File: config.mk
export PLATFORM = ihp-sg13g2
export DESIGN_NAME = bcci_axis_out_framer_flat
export DESIGN_NICKNAME = d
export VERILOG_FILES = /design/src/rtl/bcci_axis_out_framer_pkg.sv /design/src/rtl/bcci_axis_out_framer_if.sv /design/src/rtl/bcci_axis_out_framer_fifo.sv /design/src/rtl/bcci_axis_out_framer.sv /design/src/flat_wrapper.sv
export SDC_FILE = /design/constraint.sdc
export NUM_CORES = 2
export LEC_CHECK = 0
export ABC_AREA = 1
export BUFFER_PORTS_ARGS = -buffer_cell sg13g2_buf_2
export CELL_PAD_IN_SITES_DETAIL_PLACEMENT = 0
export CELL_PAD_IN_SITES_GLOBAL_PLACEMENT = 2
export CORE_MARGIN = 20
export CORE_UTILIZATION = 40
export CTS_CLUSTER_SIZE = 4
export DETAILED_ROUTE_END_ITERATION = 8
export HOLD_SLACK_MARGIN = 0.05
export PLACE_DENSITY_LB_ADDON = 0.3
export SLEW_MARGIN = 20
export SYNTH_ARGS = -nofsm -noshare
export SYNTH_HDL_FRONTEND = slang
export SYNTH_SLANG_ARGS = --single-unit
File: constraint.sdc
create_clock -name clk -period 4.57 [get_ports clk]
set_input_delay 0.6855 -clock clk [delete_from_list [all_inputs] [get_ports clk]]
set_output_delay 0.6855 -clock clk [all_outputs]
set_load 0.03 [all_outputs]
File: src/rtl/bcci_axis_out_framer_pkg.sv
// Shared types and helpers for the upsampler output framer.
package bcci_out_pkg;

    localparam int unsigned DEF_N_PARALLEL     = 4;
    localparam int unsigned DEF_CHANNEL_WIDTH  = 8;
    localparam int unsigned DEF_N_CHANNEL      = 3;
    localparam int unsigned DEF_OUT_FIFO_DEPTH = 16;
    localparam int unsigned DEF_DIM_WIDTH      = 12;
    localparam int unsigned PIX_W              = DEF_N_CHANNEL * DEF_CHANNEL_WIDTH;
    localparam int unsigned PIX_BYTES          = PIX_W / 8;
    localparam int unsigned DEF_AXIS_DATA_W    = DEF_N_PARALLEL * PIX_W;
    localparam int unsigned MAX_KEEP_W         = 256;

    typedef enum logic [1:0] {
        IDLE  = 2'd0,
        RUN   = 2'd1,
        DRAIN = 2'd2,
        DONE  = 2'd3
    } state_e;

    // Byte mask covering pixels 0..rem-1 of a beat.
    function automatic logic [MAX_KEEP_W-1:0] keep_mask(input int unsigned rem,
                                                        input int unsigned pix_bytes);
        logic [MAX_KEEP_W-1:0] m;
        m = '0;
        for (int unsigned i = 0; i < MAX_KEEP_W; i++) begin
            if (i < rem * pix_bytes) m[i] = 1'b1;
        end
        return m;
    endfunction

endpackage

File: src/rtl/bcci_axis_out_framer_if.sv
// AXI4-Stream bus bundle carrying the framer output.
interface bcci_axis_out_framer_if
    import bcci_out_pkg::*;
#(
    parameter int unsigned DATA_W = DEF_AXIS_DATA_W
);
    logic                  tvalid;
    logic [DATA_W-1:0]     tdata;
    logic [DATA_W/8-1:0]   tkeep;
    logic [DATA_W/8-1:0]   tstrb;
    logic                  tlast;
    logic                  tuser;
    logic                  tready;

    modport master (output tvalid, tdata, tkeep, tstrb, tlast, tuser, input tready);
    modport slave  (input tvalid, tdata, tkeep, tstrb, tlast, tuser, output tready);
endinterface

File: src/rtl/bcci_axis_out_framer_fifo.sv
// First-word fall-through synchronous FIFO; storage is not reset, only pointers.
module bcci_sync_fifo #(
    parameter int unsigned WIDTH = 96,
    parameter int unsigned DEPTH = 16
) (
    input  logic             clk,
    input  logic             rst_n,
    input  logic             push,
    input  logic [WIDTH-1:0] wr_data,
    input  logic             pop,
    output logic [WIDTH-1:0] rd_data,
    output logic             full,
    output logic             empty
);
    localparam int unsigned AW = (DEPTH > 1) ? $clog2(DEPTH) : 1;
    localparam int unsigned CW = AW + 1;

    logic [WIDTH-1:0] mem_q [DEPTH];
    logic [AW-1:0]    wr_ptr_q, wr_ptr_d;
    logic [AW-1:0]    rd_ptr_q, rd_ptr_d;
    logic [CW-1:0]    count_q, count_d;
    logic             wr_en_c, rd_en_c;

    assign full    = (count_q == CW'(DEPTH));
    assign empty   = (count_q == '0);
    assign rd_data = mem_q[rd_ptr_q];

    // A push into a full FIFO is legal when a pop frees the slot in the same cycle.
    always_comb begin
        wr_en_c  = push && (!full || pop);
        rd_en_c  = pop && !empty;
        wr_ptr_d = wr_en_c ? wr_ptr_q + 1'b1 : wr_ptr_q;
        rd_ptr_d = rd_en_c ? rd_ptr_q + 1'b1 : rd_ptr_q;
        count_d  = count_q + CW'(wr_en_c) - CW'(rd_en_c);
    end

    always_ff @(posedge clk) begin
        if (!rst_n) begin
            wr_ptr_q <= '0;
            rd_ptr_q <= '0;
            count_q  <= '0;
        end else begin
            wr_ptr_q <= wr_ptr_d;
            rd_ptr_q <= rd_ptr_d;
            count_q  <= count_d;
        end
    end

    always_ff @(posedge clk) begin
        if (wr_en_c) mem_q[wr_ptr_q] <= wr_data;
    end

endmodule

File: src/rtl/bcci_axis_out_framer.sv
// Buffers upsampler beats and frames them as AXI4-Stream with tuser/tlast/tkeep.
module bcci_axis_out_framer
    import bcci_out_pkg::*;
#(
    parameter int unsigned N_PARALLEL     = DEF_N_PARALLEL,
    parameter int unsigned CHANNEL_WIDTH  = DEF_CHANNEL_WIDTH,
    parameter int unsigned N_CHANNEL      = DEF_N_CHANNEL,
    parameter int unsigned OUT_FIFO_DEPTH = DEF_OUT_FIFO_DEPTH,
    parameter int unsigned DIM_WIDTH      = DEF_DIM_WIDTH
) (
    input  logic                            clk,
    input  logic                            rst_n,
    input  logic [DIM_WIDTH-1:0]            cfg_width,
    input  logic [DIM_WIDTH-1:0]            cfg_height,
    input  logic                            cfg_start,
    output logic                            cfg_err,
    output logic                            busy,
    input  logic                            upsp_valid,
    input  logic [N_PARALLEL*N_CHANNEL*CHANNEL_WIDTH-1:0] upsp_data,
    output logic                            upsp_ready,
    bcci_axis_out_framer_if.master          m_axis,
    output logic                            interrupt_updone
);
    localparam int unsigned LANE_W             = N_CHANNEL * CHANNEL_WIDTH;
    localparam int unsigned AXISOUT_DATA_WIDTH = N_PARALLEL * LANE_W;
    localparam int unsigned KEEP_W             = AXISOUT_DATA_WIDTH / 8;
    localparam int unsigned LANE_BYTES         = LANE_W / 8;
    localparam int unsigned TOT_W              = 2 * DIM_WIDTH;

    state_e                  state_q, state_d;
    logic [DIM_WIDTH-1:0]    bpl_q, bpl_d;
    logic [DIM_WIDTH-1:0]    rem_q, rem_d;
    logic [DIM_WIDTH-1:0]    height_q, height_d;
    logic [TOT_W-1:0]        total_q, total_d;
    logic [TOT_W-1:0]        in_cnt_q, in_cnt_d;
    logic [DIM_WIDTH-1:0]    col_q, col_d;
    logic [DIM_WIDTH-1:0]    row_q, row_d;
    logic                    cfg_err_q, cfg_err_d;
    logic                    busy_q, busy_d;
    logic                    done_q, done_d;

    logic                          fifo_full, fifo_empty;
    logic [AXISOUT_DATA_WIDTH-1:0] fifo_rd_data;
    logic                          push_c, pop_c, tvalid_c, tlast_c, tuser_c, end_of_line_c;
    logic [DIM_WIDTH-1:0]          bpl_c, rem_c;
    logic [KEEP_W-1:0]             tkeep_c;

    bcci_sync_fifo #(
        .WIDTH (AXISOUT_DATA_WIDTH),
        .DEPTH (OUT_FIFO_DEPTH)
    ) u_fifo (
        .clk     (clk),
        .rst_n   (rst_n),
        .push    (push_c),
        .wr_data (upsp_data),
        .pop     (pop_c),
        .rd_data (fifo_rd_data),
        .full    (fifo_full),
        .empty   (fifo_empty)
    );

    assign bpl_c = DIM_WIDTH'((32'(cfg_width) + N_PARALLEL - 1) / N_PARALLEL);
    assign rem_c = DIM_WIDTH'(32'(cfg_width) % N_PARALLEL);

    assign upsp_ready    = (state_q == RUN) && !fifo_full && (in_cnt_q < total_q);
    assign push_c        = upsp_valid && upsp_ready;
    assign tvalid_c      = !fifo_empty;
    assign pop_c         = tvalid_c && m_axis.tready;
    assign end_of_line_c = (col_q == bpl_q - 1'b1);
    assign tlast_c       = tvalid_c && end_of_line_c;
    assign tuser_c       = tvalid_c && (col_q == '0) && (row_q == '0);

    // Partial mask only on the last beat of a line whose width is not a beat multiple.
    always_comb begin
        tkeep_c = '0;
        if (tvalid_c) begin
            tkeep_c = '1;
            if (tlast_c && (rem_q != '0)) tkeep_c = KEEP_W'(keep_mask(32'(rem_q), LANE_BYTES));
        end
    end

    assign m_axis.tvalid = tvalid_c;
    assign m_axis.tdata  = tvalid_c ? fifo_rd_data : '0;
    assign m_axis.tkeep  = tkeep_c;
    assign m_axis.tstrb  = tkeep_c;
    assign m_axis.tlast  = tlast_c;
    assign m_axis.tuser  = tuser_c;

    assign cfg_err          = cfg_err_q;
    assign busy             = busy_q;
    assign interrupt_updone = done_q;

    always_comb begin
        state_d   = state_q;
        bpl_d     = bpl_q;
        rem_d     = rem_q;
        height_d  = height_q;
        total_d   = total_q;
        in_cnt_d  = in_cnt_q;
        col_d     = col_q;
        row_d     = row_q;
        cfg_err_d = 1'b0;

        if (push_c) in_cnt_d = in_cnt_q + 1'b1;
        if (pop_c) begin
            if (end_of_line_c) begin
                col_d = '0;
                row_d = row_q + 1'b1;
            end else begin
                col_d = col_q + 1'b1;
            end
        end

        case (state_q)
            IDLE: begin
                if (cfg_start) begin
                    if ((cfg_width != '0) && (cfg_height != '0)) begin
                        bpl_d    = bpl_c;
                        rem_d    = rem_c;
                        height_d = cfg_height;
                        total_d  = TOT_W'(bpl_c) * TOT_W'(cfg_height);
                        in_cnt_d = '0;
                        col_d    = '0;
                        row_d    = '0;
                        state_d  = RUN;
                    end else begin
                        cfg_err_d = 1'b1;
                    end
                end
            end
            RUN: begin
                if (push_c && (in_cnt_q + 1'b1 == total_q)) state_d = DRAIN;
            end
            DRAIN: begin
                if (pop_c && end_of_line_c && (row_q == height_q - 1'b1)) state_d = DONE;
            end
            DONE: begin
                state_d = IDLE;
            end
            default: state_d = IDLE;
        endcase

        busy_d = (state_d == RUN) || (state_d == DRAIN);
        done_d = (state_d == DONE);
    end

    always_ff @(posedge clk) begin
        if (!rst_n) begin
            state_q   <= IDLE;
            bpl_q     <= '0;
            rem_q     <= '0;
            height_q  <= '0;
            total_q   <= '0;
            in_cnt_q  <= '0;
            col_q     <= '0;
            row_q     <= '0;
            cfg_err_q <= 1'b0;
            busy_q    <= 1'b0;
            done_q    <= 1'b0;
        end else begin
            state_q   <= state_d;
            bpl_q     <= bpl_d;
            rem_q     <= rem_d;
            height_q  <= height_d;
            total_q   <= total_d;
            in_cnt_q  <= in_cnt_d;
            col_q     <= col_d;
            row_q     <= row_d;
            cfg_err_q <= cfg_err_d;
            busy_q    <= busy_d;
            done_q    <= done_d;
        end
    end

endmodule

File: src/flat_wrapper.sv
// flat-port wrapper written by rule: the top's interface ports become plain ports
module bcci_axis_out_framer_flat import bcci_out_pkg::*;
#(
    parameter int unsigned N_PARALLEL     = DEF_N_PARALLEL,
    parameter int unsigned CHANNEL_WIDTH  = DEF_CHANNEL_WIDTH,
    parameter int unsigned N_CHANNEL      = DEF_N_CHANNEL,
    parameter int unsigned OUT_FIFO_DEPTH = DEF_OUT_FIFO_DEPTH,
    parameter int unsigned DIM_WIDTH      = DEF_DIM_WIDTH
)
  (clk, rst_n, cfg_width, cfg_height, cfg_start, cfg_err, busy, upsp_valid, upsp_data, upsp_ready, interrupt_updone, m_axis_tvalid, m_axis_tdata, m_axis_tkeep, m_axis_tstrb, m_axis_tlast, m_axis_tuser, m_axis_tready);
  bcci_axis_out_framer_if #(.DATA_W((96))) m_axis_i ();
  input  logic clk;
  input  logic rst_n;
  input  logic [DIM_WIDTH-1:0] cfg_width;
  input  logic [DIM_WIDTH-1:0] cfg_height;
  input  logic cfg_start;
  output logic cfg_err;
  output logic busy;
  input  logic upsp_valid;
  input  logic [N_PARALLEL*N_CHANNEL*CHANNEL_WIDTH-1:0] upsp_data;
  output logic upsp_ready;
  output logic interrupt_updone;
  output wire logic [$bits(m_axis_i.tvalid)-1:0] m_axis_tvalid;
  output wire logic [$bits(m_axis_i.tdata)-1:0] m_axis_tdata;
  output wire logic [$bits(m_axis_i.tkeep)-1:0] m_axis_tkeep;
  output wire logic [$bits(m_axis_i.tstrb)-1:0] m_axis_tstrb;
  output wire logic [$bits(m_axis_i.tlast)-1:0] m_axis_tlast;
  output wire logic [$bits(m_axis_i.tuser)-1:0] m_axis_tuser;
  input wire logic [$bits(m_axis_i.tready)-1:0] m_axis_tready;
  assign m_axis_tvalid = m_axis_i.tvalid;
  assign m_axis_tdata = m_axis_i.tdata;
  assign m_axis_tkeep = m_axis_i.tkeep;
  assign m_axis_tstrb = m_axis_i.tstrb;
  assign m_axis_tlast = m_axis_i.tlast;
  assign m_axis_tuser = m_axis_i.tuser;
  assign m_axis_i.tready = m_axis_tready;
  bcci_axis_out_framer #(.N_PARALLEL(N_PARALLEL), .CHANNEL_WIDTH(CHANNEL_WIDTH), .N_CHANNEL(N_CHANNEL), .OUT_FIFO_DEPTH(OUT_FIFO_DEPTH), .DIM_WIDTH(DIM_WIDTH)) u_core (.clk(clk), .rst_n(rst_n), .cfg_width(cfg_width), .cfg_height(cfg_height), .cfg_start(cfg_start), .cfg_err(cfg_err), .busy(busy), .upsp_valid(upsp_valid), .upsp_data(upsp_data), .upsp_ready(upsp_ready), .m_axis(m_axis_i), .interrupt_updone(interrupt_updone));
endmodule
==> results.toml <==
[finish]
nNetsFinal = 13305
antenna-diode-count = 0
most-common-layout-cells = "nand2_1 (1894), o21ai_1 (1833), dfrbpq_1 (1653), tiehi (1653), nand3_1 (1244)"
stdcell_count = 13214
post_route_cells_drive_above_1_share_pct = 7.36
area_delta_synth_final_pct = 26.3
most_frequent_standard_cell_in_the_layout_excluding_fill_and_tap_cells = "nand2_1"
nFillCells = 22413

[logic_synthesis]
netlist.area_leader.share_pct = 52.2
ys.warnings.count = 1
ys_top_cells_by_area = "dfrbpq_1 (52%), o21ai_1 (11%), nand2_1 (8.9%)"
cells_after_synthesis = 10430
postSynthRegisterBits = 1653
synth.distinct_cells = 36
syn_area_um2 = 155000
library_cell_with_the_largest_summed_area_after_synthesis = "dfrbpq_1"
average_instance_area_after_synthesis_um2 = 14.9
synth.yosys.seq_area_share_pct = 52.2

[setup_path]
worst_r2r_endpoint = "u_core.u_fifo.mem_q[10][2]"
critical_path_sink_type = "flip-flop"
worstPathRequired_ns = 4.91
worst_path_largest_cell_delay_ns = 0.31
crit_type = "in -> reg"
r2r_start = "u_core.total_q[10]"
cp.arrival_ns = 4.28
critPathLaunchType = "input pin"
timing.critical_path.fanout_max = 6
crit_path_top_delay_cell = "nor2_1"
reg2regPathDepth = 23
reg2reg_slack_ns = 0.81

[global_route]
grt_pass1_vias = 77077
antenna_found_initial = 2
track_usage_pct = 10.5
pin_count_of_the_biggest_net_entering_global_routing = 17
remaining_global_route_overflow = 0
grt_first_pass_wirelength_um = 556000

[drt]
initialDrtViolationCount = 3328
detailedRoute.firstPassIterationCount = 5
route.layer.metal2.wl_um = 190000
route.detailed.drc = 0
finalWirelength_um = 370000
top_layer_used = "Metal5"
wl_per_cell_um = 28.0
dr_total_vias = 75289
detailroute.wirelength.metal4_um = 6900
metal3_length_um = 173000
antenna_violating_nets_post_route = 0
detail_route.vias_per_cell = 5.70

[placement]
hpwl_um = 278000
placed_cells = 12683
globalplace.congestion = 0.492
io_buffer_count = 251

[sta]
finalHoldViolations = 0
max_slew_margin_pct = 67.8
timing_max_transition_violations_final = 0
setup-violations-final = 0
maxClockFrequency_mhz = 254
setup_total_negative_slack_ns = 0
clock-skew-final_ns = 0.0214
drv_fanout = 1
min_period_ns = 3.94
worst_slew_pin_slew_ns = 0.808
grt_setup_unrepaired = "false"
timing.final.crit_share_pct = 86.3

[floorplanning]
floorplan.die_area_um2 = 439000
effective_utilization_at_floorplan_pct = 40.2
fp.dieW_um = 663
boundaryPins = 252
tapCellCount = 0
die_height_um = 663
core_region_area_um2 = 386000
core.rowCount = 164

[clock_network]
ctsResizeCount = 0
cts_buffer_depth = 4
worst_setup_hold_path_clk_slew_ns = 0.02
htreeDepth = 6
cts_setup_buffers = 0
cts_inserted_buffers = 495
cts_hold_buf = 0
tritoncts = "done"
tritoncts_num_sinks = 1653
worst_skew_pair.late_latency_ns = 0.48
cts-root-buf = "buf_16"

[hold_path]
hold-path-cell-count = 2
hold_path.startpoint = "u_core.in_cnt_q[23]"
worstHoldEndpoint = "u_core.in_cnt_q[23]"
worst_hold_path_type = "reg -> reg"

[status]
run_status = "complete, but fails checks"
failing_checks = "max-fanout violations"

[power]
power.density_cell_area_nw_per_um2 = 260
static-leakage-power_uw = 13.0
peakVddDrop_uv = 12500

[flow_run]
max-cap-violations = 0
layer usage:
metal | vias to the layer above | GRT usage (%)
Metal5 | - | 0
Metal4 | 9 | 0.0315
Metal3 | 1078 | 18.3
Metal2 | 34687 | 24.2
Metal1 | 39515 | -
state kept, by name, summed over array words and instances (netlist names), 4 cells and up, named ones only:
name and cells:
u_core.bpl_q 11, u_core.u_fifo.mem_q 1536, u_core.u_fifo.wr_ptr_q 4, u_core.col_q 12, u_core.row_q 12, u_core.u_fifo.count_q 5
u_core.u_fifo.rd_ptr_q 4, u_core.total_q 22, u_core.in_cnt_q 24, u_core.height_q 12
worst max path at each step:
stage | from | slack, ns | endpoint | cells past startpoint
final | cfg_width[1] | 0.63 | u_core.total_q[20] | 31
after global routing | u_core.total_q[11] | 0.30 | u_core.u_fifo.mem_q[10][8] | 23
after CTS | flip-flop | 0.55 | m_axis_tdata[50] | 12
after detailed placement | cfg_width[1] | 0.19 | u_core.total_q[20] | 31
after global placement | cfg_width[1] | 0.26 | u_core.total_q[20] | 31
after floorplan | cfg_width[3] | 1.05 | u_core.total_q[20] | 32
power by group:
group / internal (µW) / switching (µW)
registers: 21000 / 336
logic: 2160 / 4450
clock network: 16700 / 6170
total: 39900 / 11000
layout make-up:
class                   count  area (µm²)  area share, %
clock buffers             529       24000           12.2
tie cells                1653       12000           6.12
clock inverters             2        12.7        0.00648
multi-input cells        7295       64000           32.6
repair buffers           1571       12100           6.19
flip-flops and latches   1653       81000           41.3
inverters                 511        2820           1.44
cell usage after synthesis, drive strengths merged:
cell type / n
and4: 1
a21o: 23
inv: 511
buf: 970
o21ai: 1833
xor2: 63
and2: 27
nor2: 253
nand2b: 1207
nor3: 59
nand3b: 9
xnor2: 130
tiehi: 1
a21oi: 378
and3: 3
a221oi: 19
dfrbpq: 1653
nand3: 1244
nand2: 1952
nand4: 17
or2: 5
nor4: 19
a22oi: 25
nor2b: 28
cell families after synthesis:
| group | synth area share (%) |
|---|---|
| AO/OA/AOI/OAI | 13.5 |
| other | 0.00468 |
| buffers and inverters | 6.54 |
| XOR/XNOR | 1.81 |
| AND/OR/NAND/NOR | 25.9 |
| flip-flops | 52.2 |
metrics by stage:
step / total power (µW) / util [%] / hold WS, ns / setup slack [ns] / cell area [µm²]
after floorplan: 25800 / - / 0.254 / 1.05 / 167000
after global placement: 28100 / 44.6 / 0.265 / 0.257 / 172000
after detailed placement: 28100 / 44.6 / 0.270 / 0.193 / 172000
after CTS: 51100 / 50.8 / 0.215 / 0.554 / 196000
after global routing: 52500 / 50.8 / 0.241 / 0.303 / 196000
final: 50900 / 50.8 / 0.272 / 0.626 / 196000
worst max-delay path, delay by kind of cell:
family | cells | cell delay [ns]
and+or+nand+nor | 18 | 1.61
AOI/OAI and AO/OA | 1 | 0.05
buffers and inverters | 3 | 0.44
xor gates and xnor gates | 9 | 1.48
(Power assumes the default switching activity.)
